<file path="src/rtl/flow_math_pkg.sv">
// flow_math_pkg: shared definitions for the flow_quantizer divider pipeline.
//   - Default widths and depth (lanes, numerator, denominator, stages).
//   - Saturation constants for the signed quotient.
//   - lane_res_t: per-lane state carried between divider stages.
//       quot : dividend/quotient shift register. In the last stage it holds
//              the signed result.
//       rem  : partial remainder.
//       neg  : numerator sign.
//       dz   : divide-by-zero flag.
//   - abs_mag: magnitude of a signed numerator on NUM_W unsigned bits.
//     The most negative numerator maps to 2^(NUM_W-1) without overflow.
// The struct is sized from the default widths, so the lane and denominator
// widths of flow_quantizer follow DEF_NUM_W / DEF_DEN_W.
package flow_math_pkg;

  localparam int DEF_N     = 2;
  localparam int DEF_NUM_W = 16;
  localparam int DEF_DEN_W = 10;
  localparam int DEF_PIPE  = 8;

  localparam logic signed [DEF_NUM_W-1:0] SAT_POS = {1'b0, {(DEF_NUM_W-1){1'b1}}};
  localparam logic signed [DEF_NUM_W-1:0] SAT_NEG = {1'b1, {(DEF_NUM_W-1){1'b0}}};

  typedef struct packed {
    logic [DEF_NUM_W-1:0] quot;
    logic [DEF_DEN_W-1:0] rem;
    logic                 neg;
    logic                 dz;
  } lane_res_t;

  function automatic logic [DEF_NUM_W-1:0] abs_mag(input logic [DEF_NUM_W-1:0] v);
    logic [DEF_NUM_W-1:0] m;
    if (v[DEF_NUM_W-1]) begin
      m = ~v + {{(DEF_NUM_W-1){1'b0}}, 1'b1};
    end else begin
      m = v;
    end
    return m;
  endfunction

endpackage

</file>
<file path="src/rtl/flow_div_stage.sv">
// flow_div_stage: one restoring-divider stage for one lane.
// Each stage retires BITS quotient bits and then registers the result.
// When LAST is set, the stage also formats the output before the register:
//   - optional rounding,
//   - sign application,
//   - saturation,
//   - divide-by-zero substitution.
// Optional feature: FLOW_QUANTIZER_ROUND_EN enables round-half-away-from-zero
// when i_round is set. Without it the stage always truncates.
// Ports:
//   clk, rst  : clock and asynchronous active-high reset.
//   i_en      : advance enable. When low, the stage holds its value.
//   i_lane    : lane state from the previous stage.
//   i_den     : lane divisor for this stage.
//   i_round   : rounding request carried with the beat.
//   o_lane    : registered lane state.
//   o_den     : registered divisor.
module flow_div_stage
  import flow_math_pkg::*;
#(
  parameter int NUM_W = DEF_NUM_W,
  parameter int DEN_W = DEF_DEN_W,
  parameter int BITS  = 2,
  parameter bit LAST  = 1'b0
) (
  input  logic             clk,
  input  logic             rst,
  input  logic             i_en,
  input  lane_res_t        i_lane,
  input  logic [DEN_W-1:0] i_den,
  input  logic             i_round,
  output lane_res_t        o_lane,
  output logic [DEN_W-1:0] o_den
);

  logic [DEN_W:0]   w_sh;
  logic [NUM_W-1:0] w_q;
  logic [DEN_W-1:0] w_r;
  logic             w_inc;
  logic [NUM_W:0]   w_qr;
  logic [NUM_W-1:0] w_fmt;
  lane_res_t        r_lane;
  logic [DEN_W-1:0] r_den;

  // Restoring division steps.
  // The remainder stays below the divisor, so the shifted value is below
  // 2*den. The difference therefore fits back into DEN_W bits.
  always_comb begin
    w_q  = i_lane.quot;
    w_r  = i_lane.rem;
    w_sh = {(DEN_W+1){1'b0}};
    for (int b = 0; b < BITS; b++) begin
      w_sh = {w_r, w_q[NUM_W-1]};
      w_q  = {w_q[NUM_W-2:0], 1'b0};
      if (w_sh >= {1'b0, i_den}) begin
        w_q[0] = 1'b1;
        w_r    = w_sh[DEN_W-1:0] - i_den;
      end else begin
        w_r    = w_sh[DEN_W-1:0];
      end
    end
  end

`ifdef FLOW_QUANTIZER_ROUND_EN
  // Round half away from zero on the magnitude when 2r >= den.
  always_comb begin
    if (i_round && ({w_r, 1'b0} >= {1'b0, i_den})) begin
      w_inc = 1'b1;
    end else begin
      w_inc = 1'b0;
    end
    w_qr = {1'b0, w_q} + {{NUM_W{1'b0}}, w_inc};
  end
`else
  logic w_unused_round;
  assign w_unused_round = i_round;

  // Truncation only: the magnitude passes straight through.
  always_comb begin
    w_inc = 1'b0;
    w_qr  = {w_inc, w_q};
  end
`endif

  // Apply the sign, then saturate. A divide-by-zero overrides both.
  // A negative magnitude never exceeds 2^(NUM_W-1), so plain negation is exact.
  always_comb begin
    if (i_lane.dz) begin
      w_fmt = i_lane.neg ? SAT_NEG : SAT_POS;
    end else if (i_lane.neg) begin
      w_fmt = ~w_qr[NUM_W-1:0] + {{(NUM_W-1){1'b0}}, 1'b1};
    end else if (w_qr > {1'b0, SAT_POS}) begin
      w_fmt = SAT_POS;
    end else begin
      w_fmt = w_qr[NUM_W-1:0];
    end
  end

  // Stage register. It holds its value while i_en is low.
  always_ff @(posedge clk or posedge rst) begin
    if (rst) begin
      r_lane <= '0;
      r_den  <= {DEN_W{1'b0}};
    end else if (i_en) begin
      r_lane.quot <= LAST ? w_fmt : w_q;
      r_lane.rem  <= w_r;
      r_lane.neg  <= i_lane.neg;
      r_lane.dz   <= i_lane.dz;
      r_den       <= i_den;
    end
  end

  assign o_lane = r_lane;
  assign o_den  = r_den;

endmodule

</file>
<file path="src/rtl/flow_quantizer.sv">
// flow_quantizer: N-lane pipelined signed divider/quantizer with
// valid/ready flow control.
// The design uses a global stall: the whole pipeline freezes while
// out_valid & ~out_ready.
// Optional feature: FLOW_QUANTIZER_ROUND_EN enables per-beat rounding
// selected by in_round. Without it the design truncates and ignores in_round.
// Ports:
//   clk, rst        : clock and asynchronous active-high reset.
//   in_valid        : input beat present (input).
//   in_ready        : input beat accepted (output).
//   in_data         : N signed numerators.
//   in_denom        : N unsigned divisors.
//   in_round        : 1 = round half away from zero, 0 = truncate.
//   in_eob, in_sob, in_sof : sideband carried with the beat.
//   out_valid       : result beat present (output).
//   out_ready       : downstream accepts the beat (input).
//   out_data        : N signed quotients.
//   out_dz          : per-lane divide-by-zero flags.
//   out_eob, out_sob, out_sof : sideband aligned with out_data.
module flow_quantizer
  import flow_math_pkg::*;
#(
  parameter int N     = DEF_N,
  parameter int NUM_W = DEF_NUM_W,
  parameter int DEN_W = DEF_DEN_W,
  parameter int PIPE  = DEF_PIPE
) (
  input  logic                    clk,
  input  logic                    rst,
  input  logic                    in_valid,
  output logic                    in_ready,
  input  logic signed [N*NUM_W-1:0] in_data,
  input  logic [N*DEN_W-1:0]      in_denom,
  input  logic                    in_round,
  input  logic                    in_eob,
  input  logic                    in_sob,
  input  logic                    in_sof,
  output logic                    out_valid,
  input  logic                    out_ready,
  output logic signed [N*NUM_W-1:0] out_data,
  output logic [N-1:0]            out_dz,
  output logic                    out_eob,
  output logic                    out_sob,
  output logic                    out_sof
);

  localparam int BITS = NUM_W / PIPE;

  logic [PIPE-1:0]  r_vld;
  logic [PIPE-1:0]  r_sof;
  logic [PIPE-1:0]  r_sob;
  logic [PIPE-1:0]  r_eob;
  logic             r_rst_done;
  logic             w_stall;
  logic             w_adv;
  logic             w_acc;
  logic [PIPE-1:0]  w_rnd_in;
  lane_res_t        w_res [N][PIPE];
  logic [DEN_W-1:0] w_den [N][PIPE];

  assign w_stall   = r_vld[PIPE-1] & ~out_ready;
  assign w_adv     = ~w_stall;
  assign in_ready  = r_rst_done & ~w_stall;
  assign w_acc     = in_valid & r_rst_done;
  assign out_valid = r_vld[PIPE-1];
  assign out_sof   = r_sof[PIPE-1];
  assign out_sob   = r_sob[PIPE-1];
  assign out_eob   = r_eob[PIPE-1];

  // Hold off input for one cycle after reset release.
  always_ff @(posedge clk or posedge rst) begin
    if (rst) begin
      r_rst_done <= 1'b0;
    end else begin
      r_rst_done <= 1'b1;
    end
  end

  // Valid and sideband shift register. It freezes while the output is stalled.
  // Sideband is gated so that bubbles never carry a marker.
  always_ff @(posedge clk or posedge rst) begin
    if (rst) begin
      r_vld <= {PIPE{1'b0}};
      r_sof <= {PIPE{1'b0}};
      r_sob <= {PIPE{1'b0}};
      r_eob <= {PIPE{1'b0}};
    end else if (w_adv) begin
      r_vld[0] <= w_acc;
      r_sof[0] <= w_acc & in_sof;
      r_sob[0] <= w_acc & in_sob;
      r_eob[0] <= w_acc & in_eob;
      for (int p = 1; p < PIPE; p++) begin
        r_vld[p] <= r_vld[p-1];
        r_sof[p] <= r_sof[p-1];
        r_sob[p] <= r_sob[p-1];
        r_eob[p] <= r_eob[p-1];
      end
    end
  end

`ifdef FLOW_QUANTIZER_ROUND_EN
  logic [PIPE-1:0] r_rnd;
  logic            w_unused_rnd;
  assign w_unused_rnd = r_rnd[PIPE-1];

  // Rounding-mode bit travelling in lockstep with the beat.
  always_ff @(posedge clk or posedge rst) begin
    if (rst) begin
      r_rnd <= {PIPE{1'b0}};
    end else if (w_adv) begin
      r_rnd[0] <= in_round;
      for (int p = 1; p < PIPE; p++) begin
        r_rnd[p] <= r_rnd[p-1];
      end
    end
  end

  // The rounding bit seen at the input of each stage.
  always_comb begin
    w_rnd_in[0] = in_round;
    for (int p = 1; p < PIPE; p++) begin
      w_rnd_in[p] = r_rnd[p-1];
    end
  end
`else
  logic w_unused_rnd;
  assign w_unused_rnd = in_round;
  assign w_rnd_in     = {PIPE{1'b0}};
`endif

  for (genvar l = 0; l < N; l++) begin : g_lane
    logic [NUM_W-1:0] w_num;
    logic [DEN_W-1:0] w_den0;
    lane_res_t        w_head;
    logic             w_unused_tail;

    assign w_num  = in_data[l*NUM_W +: NUM_W];
    assign w_den0 = in_denom[l*DEN_W +: DEN_W];
    assign w_head = '{quot: abs_mag(w_num),
                      rem:  {DEN_W{1'b0}},
                      neg:  w_num[NUM_W-1],
                      dz:   (w_den0 == {DEN_W{1'b0}})};

    assign out_data[l*NUM_W +: NUM_W] = w_res[l][PIPE-1].quot;
    assign out_dz[l]                  = w_res[l][PIPE-1].dz;
    assign w_unused_tail              = ^{w_res[l][PIPE-1].rem, w_den[l][PIPE-1]};

    for (genvar p = 0; p < PIPE; p++) begin : g_stage
      lane_res_t        w_in;
      logic [DEN_W-1:0] w_din;

      if (p == 0) begin : g_first
        assign w_in  = w_head;
        assign w_din = w_den0;
      end else begin : g_next
        assign w_in  = w_res[l][p-1];
        assign w_din = w_den[l][p-1];
      end

      flow_div_stage #(
        .NUM_W (NUM_W),
        .DEN_W (DEN_W),
        .BITS  (BITS),
        .LAST  (p == PIPE-1)
      ) u_stage (
        .clk     (clk),
        .rst     (rst),
        .i_en    (w_adv),
        .i_lane  (w_in),
        .i_den   (w_din),
        .i_round (w_rnd_in[p]),
        .o_lane  (w_res[l][p]),
        .o_den   (w_den[l][p])
      );
    end
  end

endmodule
</file>
<file path="config.mk">
export PLATFORM = ihp-sg13g2
export DESIGN_NAME = flow_quantizer
export DESIGN_NICKNAME = d
export VERILOG_FILES = /design/src/rtl/flow_math_pkg.sv /design/src/rtl/flow_div_stage.sv /design/src/rtl/flow_quantizer.sv
export SDC_FILE = /design/constraint.sdc
export NUM_CORES = 2
export LEC_CHECK = 0
export ABC_AREA = 1
export BUFFER_PORTS_ARGS = -buffer_cell sg13g2_buf_4
export CAP_MARGIN = 25
export CORE_MARGIN = 17
export CORE_UTILIZATION = 30
export DETAILED_ROUTE_END_ITERATION = 12
export GPL_TIMING_DRIVEN = 0
export SLEW_MARGIN = 40
export SYNTH_ARGS = -nofsm -noshare
export SYNTH_HDL_FRONTEND = slang
export SYNTH_SLANG_ARGS = --single-unit
</file>
<file path="constraint.sdc">
create_clock -name clk -period 23.4 [get_ports clk]
set_input_delay 1.17 -clock clk [delete_from_list [all_inputs] [get_ports clk]]
set_output_delay 1.17 -clock clk [all_outputs]
set_load 0.02 [all_outputs]
</file>
==> flow_summary.yaml <==
floorplanning:
  coreArea_um2: 207100
  rows: 120
  n_tap_cell: 0
  die_x_um: 490.9
  die_height_um: 490.9
  die-area_um2: 241000
  initial_core_util_pct: 30.24
  ios: 99
clock_network:
  insertion_delay_ps: 350
  clock_sinks: 583
  postCtsResizedCells: 0
  numCtsBuffers: 90
  clock-root-buffer: "buf_16"
  clk_pin_slew_ps: 30
  cts_setup_buffers: 0
  ctsHoldBuffers: 0
  htreeDepth: 4
  cts_buffer_depth: 3
  tritoncts: "done"
route:
  drtIter0Drc: 1773
  wire_per_inst_um: 32.59
  remaining_drc_errors: 0
  wl_metal3_um: 67340
  first_pass_iters: 5
  wl_metal4_um: 9406
  route.layer.metal2.wl_um: 77280
  ant_nets: 0
  vias: 29460
  routed_wl_um: 154200
  via_per_inst: 6.229
yosys:
  synth_top_area_cell: "dfrbpq_1"
  yosys-top-cells-area: "dfrbpq_1 (46%), nand2_1 (9.3%), o21ai_1 (6.9%), xnor2_1 (5.9%), a21oi_1 (3.9%)"
  yosysWarnings: 1
  synth_cells: 4274
  synth.yosys.seq_area_share_pct: 45.61
  avgSynthCellArea_um2: 14.65
  synth_cell_types: 38
  yosysTopAreaCellShare_pct: 45.61
  synth_seq_cells: 583
  synth_area_um2: 62620
  synth_nets: 4334
finish:
  final_cell_mix: "nand2_1 (804), dfrbpq_1 (583), o21ai_1 (476), buf_1 (445), inv_1 (442)"
  drive_above_1_share_pct: 10.27
  fill_cells: 13390
  fin_nets: 4784
  syn2layout_area_growth_pct: 12.26
  layout_commonest_cell: "nand2_1"
  diodes: 0
worst_setup_path:
  required_ps: 23630
  startpoint: "g_lane[1].g_stage[1].u_stage.o_den[1]"
  max_stage_delay_ps: 190
  crit_fanout: 8
  end_kind: "flop"
  crit_type: "reg -> reg"
  r2r_cells: 43
  r2r_start: "g_lane[1].g_stage[1].u_stage.o_den[1]"
  worstSetupStartpointType: "flop"
  slowest_stage: "dfrbpq_1"
  cp_data_arrival_time_ps: 4290
  r2r-end: "g_lane[1].g_stage[2].u_stage.o_lane[2]"
  cpMostUsedCell: "o21ai_1"
  rrSetupSlack_ps: 19330
worst_hold_path:
  min_to: "g_lane[1].g_stage[5].u_stage.o_lane[1]"
  hold_depth: 2
  worstHoldPathType: "reg -> reg"
  min_from: "g_lane[1].g_stage[5].u_stage.o_lane[1]"
sta:
  final.setup.tns_ps: 0
  slew-limit-headroom_pct: 77.38
  timing.final.crit_share_pct: 17.38
  grt_setup_unrepaired: "false"
  finalSetupViolCount: 0
  finalHoldViolCount: 0
  drv_fanout: 1
  tightest_slew_ps: 567.2
  fmax_mhz: 245.8
  skew_ps: 8.559
  fin_crit_ps: 4068
  slew_violations: 0
placement:
  dp_hpwl_um: 125700
  gp_congestion: 0.4899
  io_buffers: 93
global_routing:
  grt.total_usage_pct: 8.135
  gr-total-overflow: 0
  antenna_found_initial: 2
  grt_pass1_wl_um: 222800
  grt_pass1_vias: 28570
  grt_max_degree: 17
flow_run:
  max_cap_viol_count: 0
outcome:
  status: "finished, violations left"
  violations: "fanout limit"
final cells by class:
cell class | instances | area (um2) | area share (%)
plain buffers | 317 | 3828 | 5.446
clock buffers | 97 | 4400 | 6.259
clock inverters | 1 | 5.443 | 0.007743
inverters | 453 | 2488 | 3.538
multi-input cells | 2920 | 27740 | 39.46
flip-flops and latches | 583 | 28560 | 40.63
tie cells | 1 | 7.258 | 0.01032
repair buffers | 358 | 3273 | 4.656
cells by family (layout without fill, tap and decap cells):
family,Yosys count,in the layout,synth area share [%]
and+or+nand+nor,1696,1696,21.94
AOI/OAI and AO/OA,797,797,11.81
buffers and inverters,770,1226,10.09
DFF,583,583,45.61
xor gates and xnor gates,316,316,7.324
muxes,111,111,3.222
other,1,1,0.01159
Yosys cell counts (all sizes together):
master       count
nand4            8
nand2          912
buf            314
dfrbpq         583
nor2           343
or2             19
a21o             2
nand3b          23
nor4             5
nor2b           26
xnor2          254
dlygate4sd2      3
a221oi           4
and2            12
nand2b          79
a22oi           28
nor3            30
nand3          239
o21ai          476
mux2           111
xor2            62
inv            453
tiehi            1
a21oi          287
routing by layer:
| metal | global-route usage (%) | vias to the layer above | part of all wire (%) |
|---|---|---|---|
| Metal1 | - | 14980 | - |
| Metal2 | 19.70 | 13620 | 50 |
| Metal3 | 12.92 | 857 | 44 |
| Metal4 | 0.6197 | 11 | 6.1 |
| Metal5 | 0 | - | 0.088 |
flip-flops by register name (all words and copies together), names as in the netlist:
register and cells:
r_vld 8, r_rst_done 1, r_sof 8, g_lane.g_stage.u_stage.o_lane 410, g_lane.g_stage.u_stage.o_den 140, r_eob 8
r_sob 8
critical path: cells and delay by family (launching register included):
family | cells | cell delay, ps
AND/OR/NAND/NOR | 24 | 1800
AO/OA/AOI/OAI | 10 | 890
buffers and inverters | 7 | 840
XOR/XNOR | 2 | 250
flip-flops | 1 | 190
through the flow:
step	cells	util, %	area, um2	setup slack (ps)	hold WS [ps]
6_report	4730	33.95	70300	19330	288.0
4_1_cts	4730	33.95	70300	19380	286.5
3_5_place_dp	4632	31.83	65900	19240	282.4
3_3_place_gp	4367	30.90	63970	7919	277.9
2_1_floorplan	4274	-	62620	12240	266.0
5_1_grt	4730	33.95	70300	18890	301.0
how the worst max path moves through the flow:
stage,end,cells after the start
floorplan,g_lane[0].g_stage[0].u_stage.o_den[0],1
global placement,g_lane[0].g_stage[7].u_stage.o_lane[13],2
detailed placement,g_lane[1].g_stage[0].u_stage.o_lane[0],11
CTS,g_lane[1].g_stage[2].u_stage.o_lane[2],43
global route,g_lane[1].g_stage[2].u_stage.o_lane[8],42
finish,g_lane[1].g_stage[2].u_stage.o_lane[2],43
Power is not shown: default switching activity piles up to over one toggle a cycle in this logic, so the estimate is an artifact.
